===== config.mk =====
export PLATFORM = asap7
export DESIGN_NAME = regfile_param_flat
export DESIGN_NICKNAME = d
export VERILOG_FILES = /design/src/rtl/regfile_param_if.sv /design/src/rtl/regfile_param.sv /design/src/flat_wrapper.sv
export SDC_FILE = /design/constraint.sdc
export NUM_CORES = 1
export LEC_CHECK = 0
export ABC_CLOCK_PERIOD_IN_PS = 500
export BUFFER_PORTS_ARGS = -buffer_cell BUFx4_ASAP7_75t_R
export CAP_MARGIN = 5
export CORE_MARGIN = 1
export CORE_UTILIZATION = 46
export CORNER = TC
export CTS_CLUSTER_DIAMETER = 15
export DETAILED_ROUTE_END_ITERATION = 6
export HOLD_SLACK_MARGIN = 10.0
export PLACE_DENSITY = 0.73
export SLEW_MARGIN = 20
export SYNTH_ARGS = -nofsm -noshare
export SYNTH_HDL_FRONTEND = slang
export SYNTH_SLANG_ARGS = --single-unit

===== constraint.sdc =====
# times in ps, capacitances in fF
create_clock -name CLK -period 500 [get_ports CLK]
set_input_delay 75 -clock CLK [delete_from_list [all_inputs] [get_ports CLK]]
set_output_delay 75 -clock CLK [all_outputs]
set_load 2 [all_outputs]

===== src/rtl/regfile_param_if.sv =====
// Register file bus: write, dual read, clear request and status.
// Master drives requests; slave returns read data and sweep status.
interface regfile_param_if #(
  parameter int DATA_W = 16,
  parameter int ADDR_W = 3
);
  logic              WE;
  logic [ADDR_W-1:0] W1;
  logic [DATA_W-1:0] Din;
  logic              RE;
  logic [ADDR_W-1:0] num_R1;
  logic [ADDR_W-1:0] num_R2;
  logic              CLR;
  logic [DATA_W-1:0] Dout_1;
  logic [DATA_W-1:0] Dout_2;
  logic              Dout_valid;
  logic              BUSY;

  modport master (
    output WE, W1, Din, RE, num_R1, num_R2, CLR,
    input  Dout_1, Dout_2, Dout_valid, BUSY
  );

  modport slave (
    input  WE, W1, Din, RE, num_R1, num_R2, CLR,
    output Dout_1, Dout_2, Dout_valid, BUSY
  );
endinterface


===== src/rtl/regfile_param.sv =====
// Parameterised register file with registered dual read, write-first
// bypass and a sequenced one-register-per-cycle clear sweep.
module regfile_param #(
  parameter int DATA_W   = 16,
  parameter int NUM_REGS = 8
) (
  input logic            CLK,
  input logic            RST_N,
  regfile_param_if.slave bus
);
  localparam int ADDR_W = $clog2(NUM_REGS);

  typedef enum logic {IDLE, CLEARING} state_t;

  state_t            state, state_n;
  logic [ADDR_W-1:0] cnt;
  logic [DATA_W-1:0] rf [NUM_REGS];
  logic              wr;
  logic              rd;
  logic              last;
  logic              byp1;
  logic              byp2;

  assign last = cnt == ADDR_W'(NUM_REGS - 1);
  assign byp1 = wr && (bus.W1 == bus.num_R1);
  assign byp2 = wr && (bus.W1 == bus.num_R2);
  assign bus.BUSY = state == CLEARING;

  // A clear request wins over a same-cycle write; reads still proceed.
  always_comb begin
    state_n = state;
    wr      = 1'b0;
    rd      = 1'b0;
    unique case (state)
      IDLE: begin
        rd = bus.RE;
        wr = bus.WE & ~bus.CLR;
        if (bus.CLR) state_n = CLEARING;
      end
      CLEARING: begin
        if (last) state_n = IDLE;
      end
    endcase
  end

  always_ff @(posedge CLK or negedge RST_N) begin
    if (!RST_N) state <= IDLE;
    else        state <= state_n;
  end

  always_ff @(posedge CLK or negedge RST_N) begin
    if (!RST_N)              cnt <= '0;
    else if (state == IDLE) begin
      if (bus.CLR)           cnt <= '0;
    end else                 cnt <= cnt + 1'b1;
  end

  always_ff @(posedge CLK or negedge RST_N) begin
    if (!RST_N) begin
      for (int i = 0; i < NUM_REGS; i++) rf[i] <= '0;
    end else if (state == CLEARING) begin
      rf[cnt] <= '0;
    end else if (wr) begin
      rf[bus.W1] <= bus.Din;
    end
  end

  always_ff @(posedge CLK or negedge RST_N) begin
    if (!RST_N) begin
      bus.Dout_1     <= '0;
      bus.Dout_2     <= '0;
      bus.Dout_valid <= 1'b0;
    end else begin
      bus.Dout_valid <= rd;
      if (rd) begin
        bus.Dout_1 <= byp1 ? bus.Din : rf[bus.num_R1];
        bus.Dout_2 <= byp2 ? bus.Din : rf[bus.num_R2];
      end
    end
  end
endmodule


===== src/flat_wrapper.sv =====
// flat-port wrapper written by rule: the top's interface ports become plain ports
module regfile_param_flat 
#(
  parameter int DATA_W   = 16,
  parameter int NUM_REGS = 8
)
  (CLK, RST_N, bus_WE, bus_W1, bus_Din, bus_RE, bus_num_R1, bus_num_R2, bus_CLR, bus_Dout_1, bus_Dout_2, bus_Dout_valid, bus_BUSY);
  regfile_param_if #(.DATA_W(DATA_W), .ADDR_W(3)) bus_i ();
  input logic CLK;
  input logic RST_N;
  input wire logic [$bits(bus_i.WE)-1:0] bus_WE;
  input wire logic [$bits(bus_i.W1)-1:0] bus_W1;
  input wire logic [$bits(bus_i.Din)-1:0] bus_Din;
  input wire logic [$bits(bus_i.RE)-1:0] bus_RE;
  input wire logic [$bits(bus_i.num_R1)-1:0] bus_num_R1;
  input wire logic [$bits(bus_i.num_R2)-1:0] bus_num_R2;
  input wire logic [$bits(bus_i.CLR)-1:0] bus_CLR;
  output wire logic [$bits(bus_i.Dout_1)-1:0] bus_Dout_1;
  output wire logic [$bits(bus_i.Dout_2)-1:0] bus_Dout_2;
  output wire logic [$bits(bus_i.Dout_valid)-1:0] bus_Dout_valid;
  output wire logic [$bits(bus_i.BUSY)-1:0] bus_BUSY;
  assign bus_i.WE = bus_WE;
  assign bus_i.W1 = bus_W1;
  assign bus_i.Din = bus_Din;
  assign bus_i.RE = bus_RE;
  assign bus_i.num_R1 = bus_num_R1;
  assign bus_i.num_R2 = bus_num_R2;
  assign bus_i.CLR = bus_CLR;
  assign bus_Dout_1 = bus_i.Dout_1;
  assign bus_Dout_2 = bus_i.Dout_2;
  assign bus_Dout_valid = bus_i.Dout_valid;
  assign bus_BUSY = bus_i.BUSY;
  regfile_param #(.DATA_W(DATA_W), .NUM_REGS(NUM_REGS)) u_core (.CLK(CLK), .RST_N(RST_N), .bus(bus_i));
endmodule

After elaboration in Yosys (flattened, before gate mapping)
Cells that the tools add are included.
{"block": "op_classes", "n_addsub": 1, "n_lt_le_gt_ge": 6, "eq_ne": 3, "mux": 22, "bitwise_logic": 9, "n_reduce_logical": 6}
{"op": "128-bit two-way mux", "n": 2}
{"op": "128-bit bitwise AND", "n": 1}
{"op": "128-bit bitwise mux", "n": 1}
{"op": "16-bit two-way mux", "n": 8}
{"op": "128-bit NOT", "n": 1}
{"op": "16-bit binary-select mux with 3-bit select", "n": 2}
{"op": "16-bit demux with 3-bit select", "n": 2}
{"op": "4-bit >= comparator, second input constant", "n": 4}
{"op": "3-bit NOT with 4-bit output", "n": 4}
{"op": "4-bit by 1-bit less-than comparator with 1-bit output, second input constant", "n": 2}
{"op": "3-bit equality test", "n": 2}
{"op": "3-bit two-way mux", "n": 2}
{"op": "1-bit logical AND", "n": 4}
{"op": "1-bit two-way mux", "n": 4}
{"op": "2-bit nonzero test", "n": 2}
{"op": "3-bit by 1-bit adder with 3-bit output, second input constant", "n": 1}
{"op": "3-bit equality test, second input constant", "n": 1}
{"op": "1-bit NOT", "n": 2}
{"op": "1-bit one-hot mux with 2 select lines", "n": 1}
{"op": "1-bit bitwise AND", "n": 1}
{"block": "word_totals", "regBits": 165, "in_bits": 30, "output_inout_bits": 34, "wordCells": 60}

Longest topological paths before layout
Gate-level depths: netlist of run 1.
{"block": "depth", "ltp_word": 8, "depth_mapped": 8, "depth_no_buf": 5}

Worst setup path before layout of run 1
No wires, ideal clock.
{"block": "synth_path", "kind": "input -> register", "start": "input bus_num_R2[1]", "end": "register u_core.bus.Dout_2[10] (netlist name)", "setup_time_ps": 8.5, "arrival_time_ps": 271.2, "setup_slack_ps": 220.3, "cell_stages": 8, "cell_sequence": "BUFx3 > INVx2 > BUFx4f > BUFx6f > NAND2x1 > OA211x2 > OR4x1 > OA211x2"}
{"block": "synth_between", "elab_chain_cells": 5, "elab_cells_between_ends": 7}
{"item": "start, declared", "line": "flat_wrapper.sv:16", "text": "input wire logic [$bits(bus_i.num_R2)-1:0] bus_num_R2;"}
{"item": "3-bit NOT with 4-bit output (not written as such)", "line": "regfile_param.sv:77", "text": "bus.Dout_2 <= byp2 ? bus.Din : rf[bus.num_R2];"}
{"item": "16-bit binary-select mux with 3-bit select", "line": "regfile_param.sv:77"}
{"item": "16-bit two-way mux (not written as such) (2 in a row)", "line": "regfile_param.sv:77"}
{"item": "16-bit two-way mux (*)", "line": "regfile_param.sv:77"}
Mark *: on every way between the ends. The rest lies on a longest branch, timed or not. The select of a mux whose other input is x is not followed.
A chain may end at the register's enable or synchronous reset.

Worst setup path after layout of run 1
{"block": "layout_path", "start": "register u_core.state, in the netlist u_core.bus.BUSY", "end": "register u_core.rf[121] in the netlist's numbering"}
{"block": "layout_between", "elab_chain_cells": 2, "elab_cells_between_ends": 3}
{"item": "start, declared", "line": "regfile_param.sv:15", "text": "state_t state, state_n;"}
{"item": "start signal, assigned", "line": "regfile_param.sv:48", "text": "else state <= state_n;"}
{"item": "1-bit two-way mux", "line": "regfile_param.sv:34", "text": "unique case (state)"}
{"item": "2-bit nonzero test (no line)"}
{"item": "end signal, assigned by index", "line": "regfile_param.sv:64", "text": "rf[bus.W1] <= bus.Din;"}
{"item": "end, declared", "line": "regfile_param.sv:17", "text": "logic [DATA_W-1:0] rf [NUM_REGS];"}
Several ways; a longest one is shown, not always the timed one.

==> key figures, run 1 <==
Run status
  – Status: completed

Clock network
  – Library cell used as clock root buffer: BUFx4
  – Clock buffer depth: 2
  – Hold bufs inserted after CTS: 0
  – CTS tree: done
  – Inserted Clock Buffers: 17
  – Sinks on the clock net: 165
  – Post-CTS setup buffers: 0
  – Clk Latency, worst-skew pair: between 80 and 90 ps
  – CTS clk-pin slew, worst paths: roughly 18 ps
  – Number of gates resized after CTS: 0
  – CTS H-Tree Depth: 4

Yosys
  – Portion of synthesized cell area occupied by the leading cell type: 45.1%
  – Synth Instances: about 1000
  – Netlist area before placement: approximately 140 um^2
  – Count of cell types in the netlist: 32
  – Sequential cell area fraction in the yosys report: approximately 45%
  – Post-Syn Area per Cell: 0.139 um^2
  – Biggest area consumer among synthesized cells: DFFASRHQNx1
  – Leading post-synthesis cells by cell area: DFFASRHQNx1 (45%), OA211x2 (11%), NAND2x1 (9.7%), INVx1 (5.0%), AO22x1 (4.4%)
  – Post-synthesis sequential element count: ~170
  – Number of warnings issued by yosys: 1

Global routing
  – Pin count of the biggest net entering global routing: 76
  – Tot GR Track Use: between 10% and 20%
  – Wire length of the first global-routing pass: approximately 5400 um
  – Number of global-route vias before repair: slightly above 9000
  – Global route total overflow: 0

Drt
  – Length of routed M4 wiring: approximately 570 um
  – Total length of routed M3 wires: about 1700 um
  – Length of the first detailed-routing pass in iterations: 5
  – Detail-routed via count per cell: 8.27
  – Wire length per cell: approximately 2.8 um
  – Number of remaining DRC errors: 0
  – DR iter-0 viols: 358
  – Total wire length after detailed routing: about 3600 um
  – Detailed-route via count: between 10000 and 15000
  – Antenna Nets Post-Route: 0
  – Total routed wire length on the M2 layer: ~1300 um

Worst setup path
  – Kind of end point of the critical path: register
  – Worst setup path start: u_core.bus.BUSY
  – Data required time at the worst endpoint: between 500 and 600 ps
  – Reg-to-reg startpoint: u_core.bus.BUSY
  – Minimum setup slack among reg-to-reg paths: 85 ps
  – Cells on worst reg2reg path: 4
  – Biggest fanout along the worst timing path: 19
  – Category of the worst setup path launch point: register
  – Start-to-end type of the worst setup path: reg -> reg
  – Reg2Reg Capture Point: u_core.rf[121]
  – Critical Path End: u_core.rf[121]
  – Critical Path AT: between 400 and 500 ps

STA
  – Total negative slack for setup checks: 0 ps
  – Minimum clock period: slightly above 400 ps
  – Period Utilization, post-route: 83.0%
  – Final setup vio count: 0
  – Setup repair after global routing missed its margin: no
  – Worst rel slew slack: around a third
  – Timing-limited maximum frequency: about 2.4 GHz
  – Least-Margin Pin Slew: roughly 210 ps
  – Count of final max-slew check failures: 0
  – Number of hold-slack violations in the final timing report: 0
  – Worst Clk Skew: 6.81 ps

Final layout
  – Layout cell share with drive strength beyond 1: roughly a quarter
  – # nets final: between 1000 and 1500
  – Final design instance area without fill: between 150 and 200 um^2
  – Inserted Diodes: 0
  – Total area of multi-input combinational cells: ~62 um^2
  – Number of inserted filler cells in the final layout: between 1500 and 2000
  – Syn-to-layout area delta: 13.3%
  – Commonest cells after routing, fill and taps aside: DFFASRHQNx1 (165), TIEHIx1 (165), INVx1 (159)
  – Area used by sequential logic in the layout: 62.5 um^2

Floorplanning
  – Die Y-Extent: approximately 19 um
  – Die area: roughly 370 um^2
  – Core outline area: between 200 and 300 um^2
  – Die Width: roughly 19 um
  – I/O Pins: 64
  – Initial cell density of the core: roughly 47%
  – Number of placement rows: between 60 and 70

Job
  – Max capacitance violation total: 0

Placement
  – Number of buffers added on ports: 63
  – Routability congestion estimate from global placement: ~0.59
  – Placed standard-cell area: roughly 150 um^2
  – HPWL after DPL: between 2000 and 2500 um

Power
  – Leakage: between 100 and 150 nW
  – IR Drop Worst-Case VDD: 4000 uV
  – Power per standard cell area: ~8600 mW/mm^2

Hold path
  – Worst min-delay path category: in -> async
critical path, stage by stage (launching register included):
cell and delay (ps):
DFFASRHQNx1 112, AND2x2 64, AND3x1 86, NOR2x1 88, AO22x1 51
cell usage after synthesis:
cell type    count
BUFx4f           1
AOI22x1          5
AND3x1          28
BUFx3            6
AOI21x1          3
BUFx6f           2
OR4x1           30
NAND2x2          1
OA211x2        127
XNOR2x2          3
OA222x2          4
AND2x2          20
AO222x2          6
AND4x1           6
AO21x1          38
BUFx2           78
INVx1          159
XOR2x2           4
NOR2x1           9
OR2x2            1
INVx2            3
AO221x1          6
TIEHIx1          1
NAND2x1        153
AND5x1           1
OR3x2            1
DFFASRHQNx1    165
OA21x2           8
AO22x2          20
AO22x1          47
OR3x1           15
AO32x1          48
per-layer routing:
| layer | GRT usage (%) | up-vias | part of all wire [%] |
|---|---|---|---|
| M3 | 22.6 | 1009 | 47 |
| M2 | 30.0 | 6060 | 35 |
| M4 | 3.33 | 75 | 16 |
| M5 | 2.26 | 0 | 2.1 |
| M6 | 0 | 0 | 0 |
| M7 | 0 | - | 0 |
| M1 | - | 3709 | - |
layout make-up:
| class | instances | area share, % |
|---|---|---|
| timing repair buffer | 78 | 5.11 |
| clock inverter | 14 | 1.68 |
| sequential | 165 | 39.8 |
| multi-input combinational | 584 | 39.6 |
| tie | 165 | 4.59 |
| inverter | 162 | 4.54 |
| clock buffer | 18 | 2.27 |
| tap | 126 | 2.34 |
through the flow:
step	hold slack [ps]	utilization [%]	setup WS (ps)	total power, W	instances
2_1_floorplan	53.8	-	220	0.000862	1163
6_report	15.1	53.4	84.8	0.00134	1312
5_1_grt	18.3	53.4	87.5	0.00138	1312
4_1_cts	20.1	53.4	103	0.00134	1312
3_3_place_gp	70.3	51.3	108	0.000994	1280
3_5_place_dp	70.4	51.3	106	0.000998	1280
where the power goes:
group | internal [W] | leakage, nW | switching, W
Clock | 0.000168 | 7.40 | 0.000179
Combinational | 0.000240 | 75.9 | 0.000264
Sequential | 0.000416 | 24.6 | 0.0000785
Total | 0.000823 | 108 | 0.000521
registers in the layout (all words and copies together) (netlist names):
| name | flops |
|---|---|
| u_core.rf | 128 |
| u_core.bus.BUSY | 1 |
| u_core.cnt | 3 |
| u_core.bus.Dout_2 | 16 |
| u_core.bus.Dout_1 | 16 |
| u_core.bus.Dout_valid | 1 |
cells by family (layout without fill, tap and decap cells):
logic type / Yosys count / after routing / share of synthesized area [%]
XOR/XNOR: 7 / 7 / 0.810
AND/OR/NAND/NOR: 265 / 265 / 17.2
buffers and inverters: 249 / 272 / 9.92
other: 1 / 165 / 0.0316
AO/OA/AOI/OAI: 312 / 312 / 26.9
flip-flops: 165 / 165 / 45.1
how the worst min path moves through the flow:
stage                              start              end  slack [ps]
after floorplan                    RST_N  u_core.bus.BUSY          54
after global placement    u_core.rf[127]   u_core.rf[127]          70
after detailed placement   u_core.rf[39]    u_core.rf[39]          70
after CTS                        bus_CLR  u_core.bus.BUSY          20
after global routing             bus_CLR  u_core.bus.BUSY          18
final                              RST_N    u_core.rf[32]          15
(Power assumes the default switching activity.)
==> inputs of run 2 (changes only) <==
--- a/config.mk
+++ b/config.mk
@@ -5,7 +5,7 @@
 export SDC_FILE = /design/constraint.sdc
 export NUM_CORES = 1
 export LEC_CHECK = 0
-export ABC_CLOCK_PERIOD_IN_PS = 500
+export ABC_CLOCK_PERIOD_IN_PS = 350
 export BUFFER_PORTS_ARGS = -buffer_cell BUFx4_ASAP7_75t_R
 export CAP_MARGIN = 5
 export CORE_MARGIN = 1
@@ -14,7 +14,7 @@
 export CTS_CLUSTER_DIAMETER = 15
 export DETAILED_ROUTE_END_ITERATION = 6
 export HOLD_SLACK_MARGIN = 10.0
-export PLACE_DENSITY = 0.73
+export PLACE_DENSITY = 0.76
 export SLEW_MARGIN = 20
 export SYNTH_ARGS = -nofsm -noshare
 export SYNTH_HDL_FRONTEND = slang
==> constraint.sdc (replaced) <==
# times in ps, capacitances in fF
create_clock -name CLK -period 350 [get_ports CLK]
set_input_delay 52.5 -clock CLK [delete_from_list [all_inputs] [get_ports CLK]]
set_output_delay 52.5 -clock CLK [all_outputs]
set_load 2 [all_outputs]
==> key figures, run 2 (same netlist as run 1, synthesis figures left out) <==
Floorplanning
  – Die Y-Extent: a little under 20 um
  – Core outline area: between 200 and 300 um^2
  – Initial cell density of the core: between 40% and 50%
  – I/O Pins: 64
  – Die area: about 370 um^2
  – Die Width: roughly 19 um
  – Number of placement rows: between 60 and 70

Placement
  – Post-placement setup slack: about 35 ps
  – HPWL after DPL: around 2300 um
  – DP Cell Count: ~1300
  – Routability congestion estimate from global placement: between 0.5 and 0.6
  – Number of buffers added on ports: 63

STA
  – Count of final max-slew check failures: 0
  – Worst rel slew slack: between 30% and 40%
  – Number of hold-slack violations in the final timing report: 0
  – Timing-limited maximum frequency: slightly above 3 GHz
  – Least-Margin Pin Slew: 212 ps
  – Total negative slack for setup checks: 0 ps
  – Setup repair after global routing missed its margin: no
  – Final setup vio count: 0
  – Final Worst Setup Slack: between 20 and 25 ps
  – Worst Clk Skew: about 6.5 ps
  – Minimum clock period: about 330 ps
  – Period Utilization, post-route: a little over 90%

Clock network
  – CTS tree: done
  – CTS clk-pin slew, worst paths: 17 ps
  – Sinks on the clock net: between 150 and 200
  – CTS H-Tree Depth: 4
  – Inserted Clock Buffers: 17
  – Post-CTS setup buffers: 0
  – Library cell used as clock root buffer: BUFx4
  – Clk Latency, worst-skew pair: about 88 ps
  – Clock buffer depth: 2

Final layout
  – Commonest cells after routing, fill and taps aside: DFFASRHQNx1 (165), TIEHIx1 (165), INVx1 (159)
  – Largest register FFs: ~130
  – # nets final: roughly 1200
  – Register bank with the most flops: u_core.rf
  – Final cell count without fillers: 1345
  – Biggest regs: u_core.rf (128), u_core.bus.Dout_1 (16), u_core.bus.Dout_2 (16)
  – Layout cell share with drive strength beyond 1: 28.0%
  – Number of inserted filler cells in the final layout: ~1500
  – Utilization after layout: roughly 54%
  – Syn-to-layout area delta: 14.7%
  – Inserted Diodes: 0

Global routing
  – Pin count of the biggest net entering global routing: 64
  – M4 routing resource usage after global routing: 3.73%
  – Wire length of the first global-routing pass: ~5200 um
  – Grt M2 use: a little over a quarter
  – Number of global-route vias before repair: ~9300
  – GR Util M3: a little under a quarter
  – Global route total overflow: 0
  – Tot GR Track Use: between 10% and 20%
  – Most Crowded Layer GR: M2

Drt
  – DR iter-0 viols: between 300 and 400
  – Detail-routed via count per cell: around 8
  – Total length of routed M3 wires: approximately 1800 um
  – Total wire length after detailed routing: between 3000 and 4000 um
  – Number of remaining DRC errors: 0
  – Length of routed M4 wiring: approximately 600 um
  – Antenna Nets Post-Route: 0
  – Length of the first detailed-routing pass in iterations: 4
  – Wire length per cell: about 2.6 um
  – Total routed wire length on the M2 layer: approximately 1100 um
  – Detailed-route via count: ~11000

Run status
  – Status: completed

Job
  – Max capacitance violation total: 0

Power
  – Post-layout power: roughly 0.0019 W
  – Power dissipated by switching net loads: 0.000702 W
  – Switching Fraction: 36.7%
  – Logic gate share of total power: 38.1%
  – Power per standard cell area: about 12000 mW/mm^2
  – IR Drop Worst-Case VDD: between 4000 and 5000 uV
  – Leakage: about 110 nW
  – Clock network fraction of design power: about a quarter
  – Register share of total power: a little over a third
  – Internal power of the cells: around 0.0012 W

Worst setup path
  – Data required time at the worst endpoint: around 420 ps
  – Critical Path AT: just under 400 ps
  – Biggest fanout along the worst timing path: 15
  – Kind of end point of the critical path: register
  – Start-to-end type of the worst setup path: reg -> reg
  – Category of the worst setup path launch point: register

Hold path
  – Worst min-delay path category: in -> reg
-- run 2: worst paths after layout --
path / from / to / slack [ps] / cells after the start
max reg2reg: u_core.bus.BUSY / u_core.bus.Dout_2[11] / 23 / 5
min reg2reg: u_core.rf[113] / u_core.rf[113] / 70 / 2
max: u_core.bus.BUSY / u_core.bus.Dout_2[11] / 23 / 5
min: bus_CLR / u_core.bus.BUSY / 18 / 3
min in group asynchronous: RST_N / u_core.bus.BUSY / 19 / 4
max in group asynchronous: RST_N / u_core.bus.Dout_1[9] / 236 / 4
-- run 2: cell type report --
type | instances | area (um^2) | area share [%]
clock buffers | 23 | 4.30 | 2.71
inverters | 162 | 7.13 | 4.48
flip-flops and latches | 165 | 62.5 | 39.3
repair buffers | 111 | 11.0 | 6.94
multi-input cells | 584 | 62.3 | 39.2
well taps | 126 | 3.67 | 2.31
clock inverters | 9 | 0.802 | 0.504
tie cells | 165 | 7.22 | 4.54
-- run 2: critical path, stage by stage, from the launching register on --
cell	delay [ps]
DFFASRHQNx1	88
INVx2	34
OR4x1	41
OR3x2	60
NAND2x2	40
OA211x2	36
-- run 2: power by group through the flow --
stage	Clock, W	Combinational, W	Sequential (W)
after floorplan	0	0.000547	0.000684
after global routing	0.000501	0.000763	0.000705
after global placement	0	0.000716	0.000705
after detailed placement	0	0.000721	0.000707
final	0.000486	0.000730	0.000698
after CTS	0.000485	0.000727	0.000697
-- run 2: routing by layer --
metal / vias up / share of wire (%)
M2: 5933 / 31
M4: 59 / 17
M7: - / 0
M3: 1015 / 50
M6: 0 / 0
M1: 3775 / -
M5: 0 / 1.5
-- run 2: what timing repair did --
item / in CTS / in global routing
resized for setup: 0 / 0
hold buffers: 20 / 0
hold endpoints to repair: 168 / 0
-- run 2: metrics by stage --
step | hold WS (ps) | instance area, um^2
2_1_floorplan | 31.3 | 146
3_3_place_gp | 70.5 | 152
3_5_place_dp | 70.9 | 152
4_1_cts | 16.1 | 159
5_1_grt | 12.6 | 159
6_report | 18.3 | 159
==> inputs of run 3 (changes only) <==
--- a/config.mk
+++ b/config.mk
@@ -8,13 +8,15 @@
 export ABC_CLOCK_PERIOD_IN_PS = 350
 export BUFFER_PORTS_ARGS = -buffer_cell BUFx4_ASAP7_75t_R
 export CAP_MARGIN = 5
+export CELL_PAD_IN_SITES_DETAIL_PLACEMENT = 1
+export CELL_PAD_IN_SITES_GLOBAL_PLACEMENT = 1
 export CORE_MARGIN = 1
-export CORE_UTILIZATION = 46
+export CORE_UTILIZATION = 45
 export CORNER = TC
 export CTS_CLUSTER_DIAMETER = 15
 export DETAILED_ROUTE_END_ITERATION = 6
 export HOLD_SLACK_MARGIN = 10.0
-export PLACE_DENSITY = 0.76
+export PLACE_DENSITY = 0.86
 export SLEW_MARGIN = 20
 export SYNTH_ARGS = -nofsm -noshare
 export SYNTH_HDL_FRONTEND = slang
==> key figures, run 3 (same netlist as run 1, synthesis figures left out) <==
STA
  – Final Worst Setup Slack: 11.8 ps
  – Worst Clk Skew: around 6.9 ps
  – Final setup vio count: 0
  – Minimum clock period: approximately 340 ps
  – Period Utilization, post-route: a little over nine tenths
  – Count of final max-slew check failures: 0
  – Setup repair after global routing missed its margin: no
  – Least-Margin Pin Slew: between 150 and 200 ps
  – Timing-limited maximum frequency: slightly below 3 GHz
  – Number of hold-slack violations in the final timing report: 0
  – Worst rel slew slack: between 40% and 50%
  – Total negative slack for setup checks: 0 ps

Global routing
  – Global route total overflow: 0
  – Tot GR Track Use: 12.3%
  – Number of global-route vias before repair: between 9000 and 10000
  – Pin count of the biggest net entering global routing: between 50 and 60
  – GR Util M3: 26.0%
  – Wire length of the first global-routing pass: ~5800 um
  – Most Crowded Layer GR: M2
  – Grt M2 use: between 20% and 30%
  – M4 routing resource usage after global routing: 3.23%

Final layout
  – Layout cell share with drive strength beyond 1: 28.6%
  – Inserted Diodes: 0
  – Commonest cells after routing, fill and taps aside: DFFASRHQNx1 (165), TIEHIx1 (165), INVx1 (159)
  – Area used by sequential logic in the layout: 62.5 um^2
  – Total area of multi-input combinational cells: approximately 62 um^2
  – Biggest regs: u_core.rf (128), u_core.bus.Dout_1 (16), u_core.bus.Dout_2 (16)
  – Register bank with the most flops: u_core.rf
  – Largest register FFs: between 100 and 150
  – Syn-to-layout area delta: 15.6%
  – Number of inserted filler cells in the final layout: between 1500 and 2000
  – # nets final: ~1200

Worst setup path
  – Data required time at the worst endpoint: about 420 ps
  – Category of the worst setup path launch point: register
  – Minimum setup slack among reg-to-reg paths: around 12 ps
  – Biggest fanout along the worst timing path: 16
  – Critical Path AT: approximately 410 ps
  – Kind of end point of the critical path: register
  – Start-to-end type of the worst setup path: reg -> reg

Clock network
  – CTS clk-pin slew, worst paths: around 18 ps
  – Post-CTS setup buffers: 0
  – Clock buffer depth: 2
  – CTS tree: done
  – CTS H-Tree Depth: 4
  – Inserted Clock Buffers: 17
  – Clk Latency, worst-skew pair: around 89 ps
  – Number of gates resized after CTS: 0
  – Sinks on the clock net: 165
  – Hold bufs inserted after CTS: 20
  – Library cell used as clock root buffer: BUFx4

Drt
  – Total wire length after detailed routing: ~3900 um
  – Detailed-route via count: 11100
  – Antenna Nets Post-Route: 0
  – Wire length per cell: between 2 and 3 um
  – DR iter-0 viols: between 300 and 400
  – Detail-routed via count per cell: 8.15
  – Number of remaining DRC errors: 0
  – Length of the first detailed-routing pass in iterations: 4

Floorplanning
  – Die Width: ~20 um
  – Number of placement rows: 64
  – Die area: 382 um^2
  – I/O Pins: 64
  – Initial cell density of the core: a little under half
  – Core outline area: slightly above 300 um^2
  – Die Y-Extent: between 15 and 20 um

Power
  – Switching Fraction: 38.6%
  – Register share of total power: a little over a third
  – Logic gate share of total power: approximately 40%
  – Power dissipated by switching net loads: between 0.0007 and 0.0008 W
  – IR Drop Worst-Case VDD: ~5000 uV
  – Clock network fraction of design power: 24.8%
  – Internal power of the cells: 0.00119 W
  – Leakage: approximately 110 nW
  – Power per standard cell area: between 10000 and 15000 mW/mm^2

Placement
  – HPWL after DPL: about 2500 um
  – Routability congestion estimate from global placement: approximately 0.57
  – Number of buffers added on ports: between 60 and 70
  – Post-placement setup slack: approximately 26 ps

Job
  – Max capacitance violation total: 0

Run status
  – Status: completed

Hold path
  – Worst min-delay path category: in -> reg
-- run 3: cell types whose count changed in the layout (fill, tap and decap cells not counted), sizes merged --
cell and change:
BUF +5, CKINVDC +3, INV +2
-- run 3: final cells by class --
| class | count | area share, % |
|---|---|---|
| clock inverters | 14 | 1.30 |
| repair buffers | 121 | 7.32 |
| multi-input cells | 584 | 38.9 |
| clock buffers | 18 | 2.21 |
| inverters | 162 | 4.45 |
| well taps | 128 | 2.33 |
| tie cells | 165 | 4.50 |
| flip-flops and latches | 165 | 39.0 |
-- run 3: critical path: stages, from the launching register on --
cell,delay (ps)
DFFASRHQNx1,106
NAND2x1,32
INVx1,32
AND3x1,32
NOR2x1,70
AO22x2,39
-- run 3: per-stage QoR --
stage / utilization, % / total power, W / area (um^2) / hold slack [ps] / instances
finish: 53.0 / 0.00194 / 160 / 16.9 / 1357
global route: 53.0 / 0.00199 / 160 / 11.0 / 1357
CTS: 53.0 / 0.00193 / 160 / 13.1 / 1357
detailed placement: 50.7 / 0.00146 / 153 / 70.6 / 1305
global placement: 50.7 / 0.00144 / 153 / 69.7 / 1305
floorplan: - / 0.00123 / 146 / 31.3 / 1163
-- run 3: worst paths after layout --
| check | start | end | cells after the start |
|---|---|---|---|
| setup / recovery | u_core.bus.BUSY | u_core.rf[43] | 5 |
| hold / removal | bus_RE | u_core.bus.Dout_valid | 3 |
| setup reg to reg | u_core.bus.BUSY | u_core.rf[43] | 5 |
| hold reg to reg | u_core.rf[119] | u_core.rf[119] | 2 |
| max in group asynchronous | RST_N | u_core.bus.Dout_2[10] | 4 |
| min in group asynchronous | RST_N | u_core.rf[1] | 4 |
-- run 3: routing by layer --
metal	wire length [um]	part of all wire, %	vias to the layer above
M7	0	0	-
M6	0	0	0
M1	-	-	3795
M4	596	15	88
M5	95	2.5	0
M3	1970	51	1005
M2	1200	31	6166
-- run 3: power groups by stage --
stage	combinational (W)	clock (W)	sequential [W]
finish	0.000753	0.000482	0.000703
global route	0.000787	0.000496	0.000711
CTS	0.000750	0.000480	0.000703
detailed placement	0.000743	0	0.000713
global placement	0.000735	0	0.000709
floorplan	0.000547	0	0.000684
